**config.mk**
```make
export PLATFORM = ihp-sg13g2
export DESIGN_NAME = mem_port_arbiter
export DESIGN_NICKNAME = d
export VERILOG_FILES = /design/src/rtl/mem_port_arbiter.sv
export SDC_FILE = /design/constraint.sdc
export NUM_CORES = 1
export LEC_CHECK = 0
export BUFFER_PORTS_ARGS = -buffer_cell sg13g2_buf_2
export CORE_UTILIZATION = 45
export CTS_CLUSTER_DIAMETER = 60
export CTS_CLUSTER_SIZE = 4
export DETAILED_ROUTE_END_ITERATION = 6
export GPL_ROUTABILITY_DRIVEN = 0
export PLACE_DENSITY = 0.76
export SLEW_MARGIN = 20
export SYNTH_ARGS = -nofsm -noshare
export SYNTH_HDL_FRONTEND = slang
export SYNTH_SLANG_ARGS = --single-unit
```
**constraint.sdc**
```tcl
create_clock -name clk -period 1.2 [get_ports clk]
set_clock_uncertainty 0.15 [all_clocks]
set_input_delay 0.18 -clock clk [delete_from_list [all_inputs] [get_ports clk]]
set_output_delay 0.18 -clock clk [all_outputs]
set_load 0.02 [all_outputs]
```
**src/rtl/mem_port_arbiter.sv**
```systemverilog
// Arbiter sharing one fixed-latency, single-ported memory between instruction fetch and data access.
// Optional performance counters are enabled by defining ARB_PERF_CNT_EN.
module mem_port_arbiter #(
    parameter int ADDR_W     = 32,
    parameter int DATA_W     = 32,
    parameter int MEM_LAT    = 1,
    parameter int STARVE_MAX = 4
) (
    input  logic              clk,
    input  logic              rst_n,
    input  logic              if_req_valid,
    input  logic [ADDR_W-1:0] if_req_addr,
    output logic              if_req_ready,
    output logic              if_rsp_valid,
    output logic [DATA_W-1:0] if_rsp_data,
    input  logic              dm_req_valid,
    input  logic              dm_req_we,
    input  logic [ADDR_W-1:0] dm_req_addr,
    input  logic [DATA_W-1:0] dm_req_wdata,
    output logic              dm_req_ready,
    output logic              dm_rsp_valid,
    output logic [DATA_W-1:0] dm_rsp_data,
    output logic              mem_en,
    output logic              mem_we,
    output logic [ADDR_W-1:0] mem_addr,
    output logic [DATA_W-1:0] mem_wdata,
    input  logic [DATA_W-1:0] mem_rdata,
    output logic              busy
`ifdef ARB_PERF_CNT_EN
    ,
    output logic [31:0]       perf_if_wait,
    output logic [31:0]       perf_dm_grants
`endif
);

    localparam logic [1:0] IDLE  = 2'd0;
    localparam logic [1:0] ISSUE = 2'd1;
    localparam logic [1:0] WAIT  = 2'd2;
    localparam logic [1:0] RESP  = 2'd3;

    localparam int SW = $clog2(STARVE_MAX + 1);
    localparam int LW = (MEM_LAT > 1) ? $clog2(MEM_LAT) : 1;
    localparam logic [SW-1:0] STARVE_TOP = SW'(STARVE_MAX);
    localparam logic [LW-1:0] LAT_LOAD   = LW'(MEM_LAT - 1);

    logic [1:0]        state;
    logic [SW-1:0]     starve_cnt;
    logic [LW-1:0]     lat_cnt;
    logic              owner_dm;
    logic              we_q;
    logic [ADDR_W-1:0] addr_q;
    logic [DATA_W-1:0] wdata_q;
    logic [DATA_W-1:0] rsp_data_q;
    logic [DATA_W-1:0] if_hold_q;
    logic [DATA_W-1:0] dm_hold_q;
    logic              grant_if;
    logic              grant_dm;

    // Readies are held low while reset is asserted so nothing can be accepted into a reset cycle.
    always_comb begin
        grant_if = 1'b0;
        grant_dm = 1'b0;
        if (state == IDLE && rst_n) begin
            if (starve_cnt == STARVE_TOP && if_req_valid) begin
                grant_if = 1'b1;
            end else if (dm_req_valid) begin
                grant_dm = 1'b1;
            end else if (if_req_valid) begin
                grant_if = 1'b1;
            end
        end
    end

    assign if_req_ready = grant_if;
    assign dm_req_ready = grant_dm;
    assign busy         = (state != IDLE);
    assign mem_en       = (state == ISSUE);
    assign mem_we       = mem_en & we_q;
    assign mem_addr     = addr_q;
    assign mem_wdata    = wdata_q;
    assign if_rsp_valid = (state == RESP) & ~owner_dm;
    assign dm_rsp_valid = (state == RESP) & owner_dm;
    // Hold registers keep the data outputs stable between pulses.
    assign if_rsp_data  = if_rsp_valid ? rsp_data_q : if_hold_q;
    assign dm_rsp_data  = dm_rsp_valid ? rsp_data_q : dm_hold_q;

    always_ff @(posedge clk) begin
        if (!rst_n) begin
            state      <= IDLE;
            starve_cnt <= '0;
            lat_cnt    <= '0;
            owner_dm   <= 1'b0;
            we_q       <= 1'b0;
            addr_q     <= '0;
            wdata_q    <= '0;
            rsp_data_q <= '0;
            if_hold_q  <= '0;
            dm_hold_q  <= '0;
        end else begin
            case (state)
                IDLE: begin
                    if (grant_if || grant_dm) begin
                        owner_dm <= grant_dm;
                        addr_q   <= grant_dm ? dm_req_addr : if_req_addr;
                        we_q     <= grant_dm & dm_req_we;
                        wdata_q  <= grant_dm ? dm_req_wdata : '0;
                        state    <= ISSUE;
                        if (grant_if) begin
                            starve_cnt <= '0;
                        end else if (if_req_valid && starve_cnt != STARVE_TOP) begin
                            starve_cnt <= starve_cnt + SW'(1);
                        end
                    end
                end
                ISSUE: begin
                    lat_cnt <= LAT_LOAD;
                    state   <= WAIT;
                end
                WAIT: begin
                    if (lat_cnt == '0) begin
                        rsp_data_q <= we_q ? '0 : mem_rdata;
                        state      <= RESP;
                    end else begin
                        lat_cnt <= lat_cnt - LW'(1);
                    end
                end
                default: begin
                    if (owner_dm) begin
                        dm_hold_q <= rsp_data_q;
                    end else begin
                        if_hold_q <= rsp_data_q;
                    end
                    state <= IDLE;
                end
            endcase
        end
    end

`ifdef ARB_PERF_CNT_EN
    always_ff @(posedge clk) begin
        if (!rst_n) begin
            perf_if_wait   <= '0;
            perf_dm_grants <= '0;
        end else begin
            if (if_req_valid && !if_req_ready) begin
                perf_if_wait <= perf_if_wait + 32'd1;
            end
            if (grant_dm) begin
                perf_dm_grants <= perf_dm_grants + 32'd1;
            end
        end
    end
`endif

endmodule

```
==> out/metrics.csv, run 1 <==
stage,metric,value,unit
floorplanning,core box area,30710,um^2
floorplanning,Die Ht,212.2,um
layout,fin nets,1698,
cts,CTS max path bufs,3,
drt,Final ANT Viol Nets,0,
synth,"Top FF cell, synth",dfrbpq_1,
synth,synth cell count leaders,"167 x dfrbpq_1, 104 x a21oi_1, 77 x o21ai_1",
global_routing,largest net degree at the start of global routing,17,
synth,Yosys cell types,27,
global_routing,via count of the first global-routing pass,8709,
setup_path,Critical R2R Capture,mem_addr[17],
synth,largest family of logic cells by synthesized area,compound AO/OA/AOI/OAI gates,
timing,period utilisation layout,1.367,
layout,# fillers,919,
layout,fraction of layout cells with a size suffix above 1,0.3720,
synth,post-synthesis sequential area ratio,0.5787,
floorplanning,die width,212.2,um
setup_path,Worst Path Buf+Inv,4,
power_and_ir_drop,VDD IR-drop max,19040,uV
floorplanning,n_taps,0,
cts,CTS tree,built,
global_routing,GRT Total Usage,0.1364,
layout,multi-input gate area in the final layout,5530,um^2
synth,Synth area leaders,"dfrbpq_1 58%, mux2_1 8.2%, a21oi_1 6.7%, o21ai_1 4.9%, and2_1 4.3%",
timing,post-layout minimum cycle time,1.641,ns
layout,Final Non-Filler Cells,1570,
timing,"Setup violations, final",208,
setup_path,Startpoint Class,flop,
synth,Post-Syn Instances,765,
setup_path,Worst EP arrival,1.31,ns
floorplanning,FP Rows,46,
drt,routed vias/inst,5.709,
synth,top-count cell post-synth,dfrbpq_1,
min_path,WHS Path Cells,6,
synth,simple-gate share of the synthesized area,0.1272,
synth,largest area contributor in the synthesized netlist,dfrbpq_1,
layout,Area Growth Syn to Fin,82.67,%
cts,Worst-Skew Late Latency,0.37,ns
global_routing,grt ovf,0,
place,Post-DP HPWL,27020,um
floorplanning,Die Area,45050,um^2
setup_path,Critical path origin,state[1],
drt,first-iteration detailed-routing DRC count,831,
global_routing,initial antenna violation count,0,
setup_path,"slowest stage delay, CP",0.21,ns
drt,via count,8963,
setup_path,slowest library cell on the worst path,dfrbpq_2,
place,Post-DP Area,18720,um^2
setup_path,CP Class,reg2out,
timing,fin worst setup slack,-0.4409,ns
setup_path,critical path depth,6,
synth,Mapped Area,14140,um^2
timing,fmax,609.4,MHz
floorplanning,Starting Density,0.4602,
timing,RSZ-0062 raised after global routing,true,
layout,Final Cell Area,25820,um^2
timing,worst slew pin tran,0.2400,ns
power_and_ir_drop,pwr/cell area,639.2,nW/um^2
outcome,violated checks,"max-fanout violations, negative setup slack",
setup_path,R2R Setup Slk,-0.33,ns
setup_path,Crit. End Element,primary output,
min_path,HP Class,in2reg,
synth,xor and xnor area share after synthesis,0.001027,
setup_path,Critical R2R Launch,state[1],
drt,DRC violations left,0,
run,maxcap violations,0,
setup_path,worst r2r path cells,11,
cts,# clock sinks,167,
cts,"Clk pin slew, worst setup/hold paths",0.03,ns
place,pre-CTS setup slack,-0.1081,ns
setup_path,Critical Path Fanout Max,7,
synth,mean post-synth cell area,18.48,um^2
drt,total routed wirelength,49720,um
timing,max-fanout violation count,1,
drt,TritonRoute pass-1 iters,5,
cts,cts bufs inserted,49,
synth,"flops & latches, synth",167,
timing,Worst slew margin,0.9043,
place,Cells after DPL,1289,
layout,n_diodes,0,
cts,root buffer cell,buf_8,
setup_path,CP cell instances,"buf_8, nand3_1, buf_8, buf_16, mux2_1, buf_8",
global_routing,first-pass GRT wire length,68800,um
power_and_ir_drop,Leakage,636.4,nW
synth,Ys Warns,1,
floorplanning,IO Count,268,
place,count of buffers from port buffering,267,
setup_path,"most used cell, CP",buf_8,
layout,Final Util,0.8407,
drt,WL/cell,31.67,um
cts,depth of the CTS H-tree,5,
setup_path,"Req. time, crit path",0.87,ns
setup_path,Top Family by Delay on Critical Path,buffers and inverters,
min_path,Worst Hold End,mem_wdata[16],
timing,Max Slew Vio Count,0,
synth,post-synthesis mux area share,0.08215,
synth,post-synth top area share,0.5787,
timing,Final Hold Vio Count,0,
layout,Reg area,8187,um^2
min_path,hold path startpoint,dm_req_valid,
synth,post-synthesis compound-gate area fraction,0.1405,
outcome,status,"complete, but fails checks",
[tightest hold or removal path: stages]
cell and delay (ns):
buf_2 0.07, inv_1 0.07, a21oi_2 0.05, buf_8 0.09, nand3_1 0.04, a21oi_1 0.05
[worst max path at each step]
stage                       to  slack (ns)
5_1_grt        dm_rsp_data[30]       -0.52
4_1_cts        if_rsp_data[18]       -0.40
2_1_floorplan    if_hold_q[31]        0.02
3_5_place_dp    if_rsp_data[5]       -0.11
6_report       dm_rsp_data[30]       -0.44
3_3_place_gp    if_rsp_data[1]       -0.08
[what timing repair did]
item                                    CTS  global route
resized for setup                       199           120
hold buffers                            131             0
endpoints found under the hold margin    99             0
endpoints found under the setup margin  180           227
pin swaps                                60             9
setup buffers                            76            40
[layout make-up]
cell class	instances	share of cell area
Tie cell	167	0.04694
Timing Repair Buffer	647	0.3503
Sequential cell	167	0.3170
Clock inverter	7	0.001476
Clock buffer	49	0.05825
Inverter	53	0.01187
Multi-Input combinational cell	480	0.2142
[sequential cells by signal, indices dropped and copies added (netlist names)]
name        cells
starve_cnt      3
mem_wdata      32
we_q            1
state           2
owner_dm        1
mem_addr       32
dm_hold_q      32
rsp_data_q     32
if_hold_q      32
[logic make-up (layout without fill, tap and decap cells)]
logic type / after synthesis / count (layout)
multiplexers: 64 / 64
flip-flops: 167 / 167
buffers and inverters: 117 / 756
other: 1 / 167
AND/OR/NAND/NOR: 210 / 210
XOR/XNOR: 1 / 1
AO/OA/AOI/OAI: 205 / 205
[metrics by stage]
stage	total power [mW]	setup TNS [ns]	hold slack, ns
3_5_place_dp	9.498	-8.978	0.1284
6_report	16.51	-47.73	0.06624
2_1_floorplan	8.815	0	0.1368
3_3_place_gp	9.471	-6.009	0.1215
4_1_cts	16.08	-42.72	0.03915
5_1_grt	16.93	-63.07	0.06152
[power by group]
group	switching [mW]	internal, mW	total [mW]
clock	1.99	3.97	5.97
combinational	1.17	1.32	2.49
sequential	0.146	7.90	8.05
total	3.31	13.2	16.5
[layer usage]
metal | global-route usage | wire (um)
Metal4 | 0.01771 | 4451
Metal5 | 0 | 2
Metal2 | 0.3791 | 27490
Metal3 | 0.1742 | 17770
[placed cells by master (no fill, tap or decap), drive strengths merged, types with 3 or more instances in the layout]
| master | netlist | final |
|---|---|---|
| a21oi | 126 | 126 |
| nor2 | 36 | 36 |
| mux2 | 64 | 64 |
| buf | 64 | 565 |
| tiehi | 1 | 167 |
| and2 | 67 | 67 |
| inv | 53 | 60 |
| dlygate4sd3 | 0 | 131 |
| nand2 | 42 | 42 |
| dfrbpq | 167 | 167 |
| nor3 | 33 | 33 |
| nor2b | 3 | 3 |
| nand3 | 24 | 24 |
| o21ai | 77 | 77 |
Note: power is estimated with default switching activity, not from simulation.
==> run 2, diff against run 1 <==
--- a/config.mk
+++ b/config.mk
@@ -12,6 +12,7 @@
 export DETAILED_ROUTE_END_ITERATION = 6
 export GPL_ROUTABILITY_DRIVEN = 0
 export PLACE_DENSITY = 0.76
+export SKIP_CTS_REPAIR_TIMING = 1
 export SLEW_MARGIN = 20
 export SYNTH_ARGS = -nofsm -noshare
 export SYNTH_HDL_FRONTEND = slang
==> run 2 against run 1 <==
Against the previous run: the run ends with negative hold slack, max-fanout violations, negative setup slack unresolved; via count down 3.9%; setup slack better by 0.024 ns; sequential power hardly changed; cell count decreased by 2.2%; register-to-register slack improved by 0.02 ns; combinational power down 12%; non-clock buffer count is 34 lower; fmax increased by 1.5%; sequential share of layout area increased by 1.7 points; largest cell class is now flip-flops and latches; design area is 5.0% lower; wire length fell by 5.1%; hold slack worse by 0.068 ns.
==> out/metrics.csv, run 2 (same netlist as run 1, synthesis figures left out) <==
stage,metric,value,unit,change
power_and_ir_drop,Leakage,676.7,nW,+6.3%
drt,total routed wirelength,47180,um,-5.1%
power_and_ir_drop,pwr/cell area,658.3,nW/um^2,+3.0%
outcome,status,"complete, but fails checks",,
cts,"Clk pin slew, worst setup/hold paths",0.03,ns,about the same
cts,depth of the CTS H-tree,5,,unchanged
layout,Final Non-Filler Cells,1536,,-2.2%
floorplanning,n_taps,0,,unchanged
setup_path,Critical Path Fanout Max,6,,-1
place,Cells after DPL,1289,,unchanged
global_routing,first-pass GRT wire length,51280,um,-25%
setup_path,Worst EP arrival,1.29,ns,-0.02 ns
timing,"Setup violations, final",174,,-16%
floorplanning,Die Ht,212.2,um,unchanged
layout,n_diodes,0,,unchanged
power_and_ir_drop,Internal,12.99,mW,-1.5%
place,Post-DP HPWL,27020,um,unchanged
timing,worst slew pin tran,0.2778,ns,+0.03783 ns
layout,# fillers,1062,,+16%
cts,root buffer cell,buf_8,,
timing,fmax,618.6,MHz,+1.5%
cts,Worst-Skew Late Latency,0.37,ns,about the same
timing,Final Hold Vio Count,1,,+1
global_routing,largest net degree at the start of global routing,17,,unchanged
setup_path,"most used cell, CP",buf_8,,
layout,fraction of layout cells with a size suffix above 1,0.3340,,-0.03799
layout,fin nets,1664,,-2.0%
setup_path,Crit. End Element,primary output,,
drt,via count,8612,,-3.9%
setup_path,R2R Setup Slk,-0.31,ns,+0.02 ns
timing,RSZ-0062 raised after global routing,true,,
setup_path,CP Class,reg2out,,
cts,cts bufs inserted,49,,unchanged
drt,TritonRoute pass-1 iters,4,,-1
setup_path,"slowest stage delay, CP",0.21,ns,about the same
floorplanning,core box area,30710,um^2,unchanged
setup_path,"Req. time, crit path",0.87,ns,about the same
timing,fin worst setup slack,-0.4165,ns,+0.02437 ns
global_routing,grt ovf,0,,unchanged
drt,WL/cell,30.71,um,-3.0%
cts,# clock sinks,167,,unchanged
floorplanning,FP Rows,46,,unchanged
setup_path,Top Family by Delay on Critical Path,buffers and inverters,,
drt,DRC violations left,0,,unchanged
drt,Final ANT Viol Nets,0,,unchanged
timing,post-layout minimum cycle time,1.616,ns,-0.02437 ns
timing,Max Slew Vio Count,0,,unchanged
power_and_ir_drop,Sw Ratio,0.1950,,-0.005319
min_path,HP Class,in2reg,,
global_routing,via count of the first global-routing pass,7378,,-15%
power_and_ir_drop,Comb pwr share,0.136,,-0.015
timing,period utilisation layout,1.347,,-0.02030
outcome,violated checks,"negative hold slack, max-fanout violations, negative setup slack",,
floorplanning,Die Area,45050,um^2,unchanged
floorplanning,Starting Density,0.4602,,unchanged
place,pre-CTS setup slack,-0.1081,ns,unchanged
cts,CTS max path bufs,3,,unchanged
place,count of buffers from port buffering,267,,unchanged
timing,Worst slew margin,0.8892,,-0.01509
layout,Final Cell Area,24520,um^2,-5.0%
power_and_ir_drop,Net Sw Power,3.147,mW,-4.8%
setup_path,slowest library cell on the worst path,mux2_2,,
global_routing,GRT Total Usage,0.09944,,-0.03699
layout,Area Growth Syn to Fin,73.46,%,
timing,Hold WS,-0.001615,ns,-0.06786 ns
setup_path,CP cell instances,"inv_1, nor3_2, buf_8, buf_1, mux2_2, buf_8",,
power_and_ir_drop,share of total power in the clock network,0.365,,+0.003
layout,most frequent cells in the layout,"249 x buf_2, 167 x tiehi, 164 x dfrbpq_1",,
cts,CTS tree,built,,
setup_path,Startpoint Class,flop,,
setup_path,Worst Path Buf+Inv,4,,unchanged
layout,"commonest non-fill, non-tap cell in the layout",buf_2,,
power_and_ir_drop,sequential share of power,0.499,,+0.011
run,maxcap violations,0,,unchanged
drt,first-iteration detailed-routing DRC count,700,,-16%
timing,max-fanout violation count,1,,unchanged
global_routing,initial antenna violation count,0,,unchanged
floorplanning,IO Count,268,,unchanged
power_and_ir_drop,VDD IR-drop max,7385,uV,-61%
place,Post-DP Area,18720,um^2,unchanged
drt,routed vias/inst,5.607,,-1.8%
power_and_ir_drop,Tot Pwr,16.14,mW,-2.2%
floorplanning,die width,212.2,um,unchanged
## run 2: final cells by class
class	count	area (um^2)	area share
Clock buffer	49	1504	0.06134
Clock inverter	7	38.10	0.001554
Inverter	53	295.7	0.01206
Multi-Input combinational cell	480	5262	0.2146
Sequential cell	167	8187	0.3339
Tie cell	167	1212	0.04943
Timing Repair Buffer	613	8021	0.3271
## run 2: worst min-delay path, cell delays in order
cell and delay (ns):
buf_2 0.09, buf_1 0.13, and2_1 0.09
## run 2: layer usage
layer	track usage	wire length (um)
Metal4	0	4023
Metal3	0.1565	17490
Metal5	0	95
Metal2	0.2511	25570
## run 2: through the flow
step,util,setup TNS [ns]
4_1_cts,0.6599,-39.40
2_1_floorplan,-,0
5_1_grt,0.7983,-51.70
6_report,0.7983,-39.35
3_5_place_dp,0.6096,-8.978
3_3_place_gp,0.6096,-6.009
## run 2: final timing paths
path,start,depth (start not counted),endpoint
setup / recovery,state[0],6,if_rsp_data[0]
hold / removal,rst_n,3,dm_hold_q[29]
setup reg to reg,state[0],10,mem_addr[18]
hold reg to reg,mem_wdata[11],2,mem_wdata[11]
## run 2: power groups by stage
stage	sequential, mW	clock, mW	combinational, mW
5_1_grt	8.07	6.20	2.33
3_3_place_gp	8.08	0	1.39
2_1_floorplan	8.17	0	0.645
6_report	8.05	5.89	2.20
3_5_place_dp	8.09	0	1.41
4_1_cts	8.03	5.87	1.42
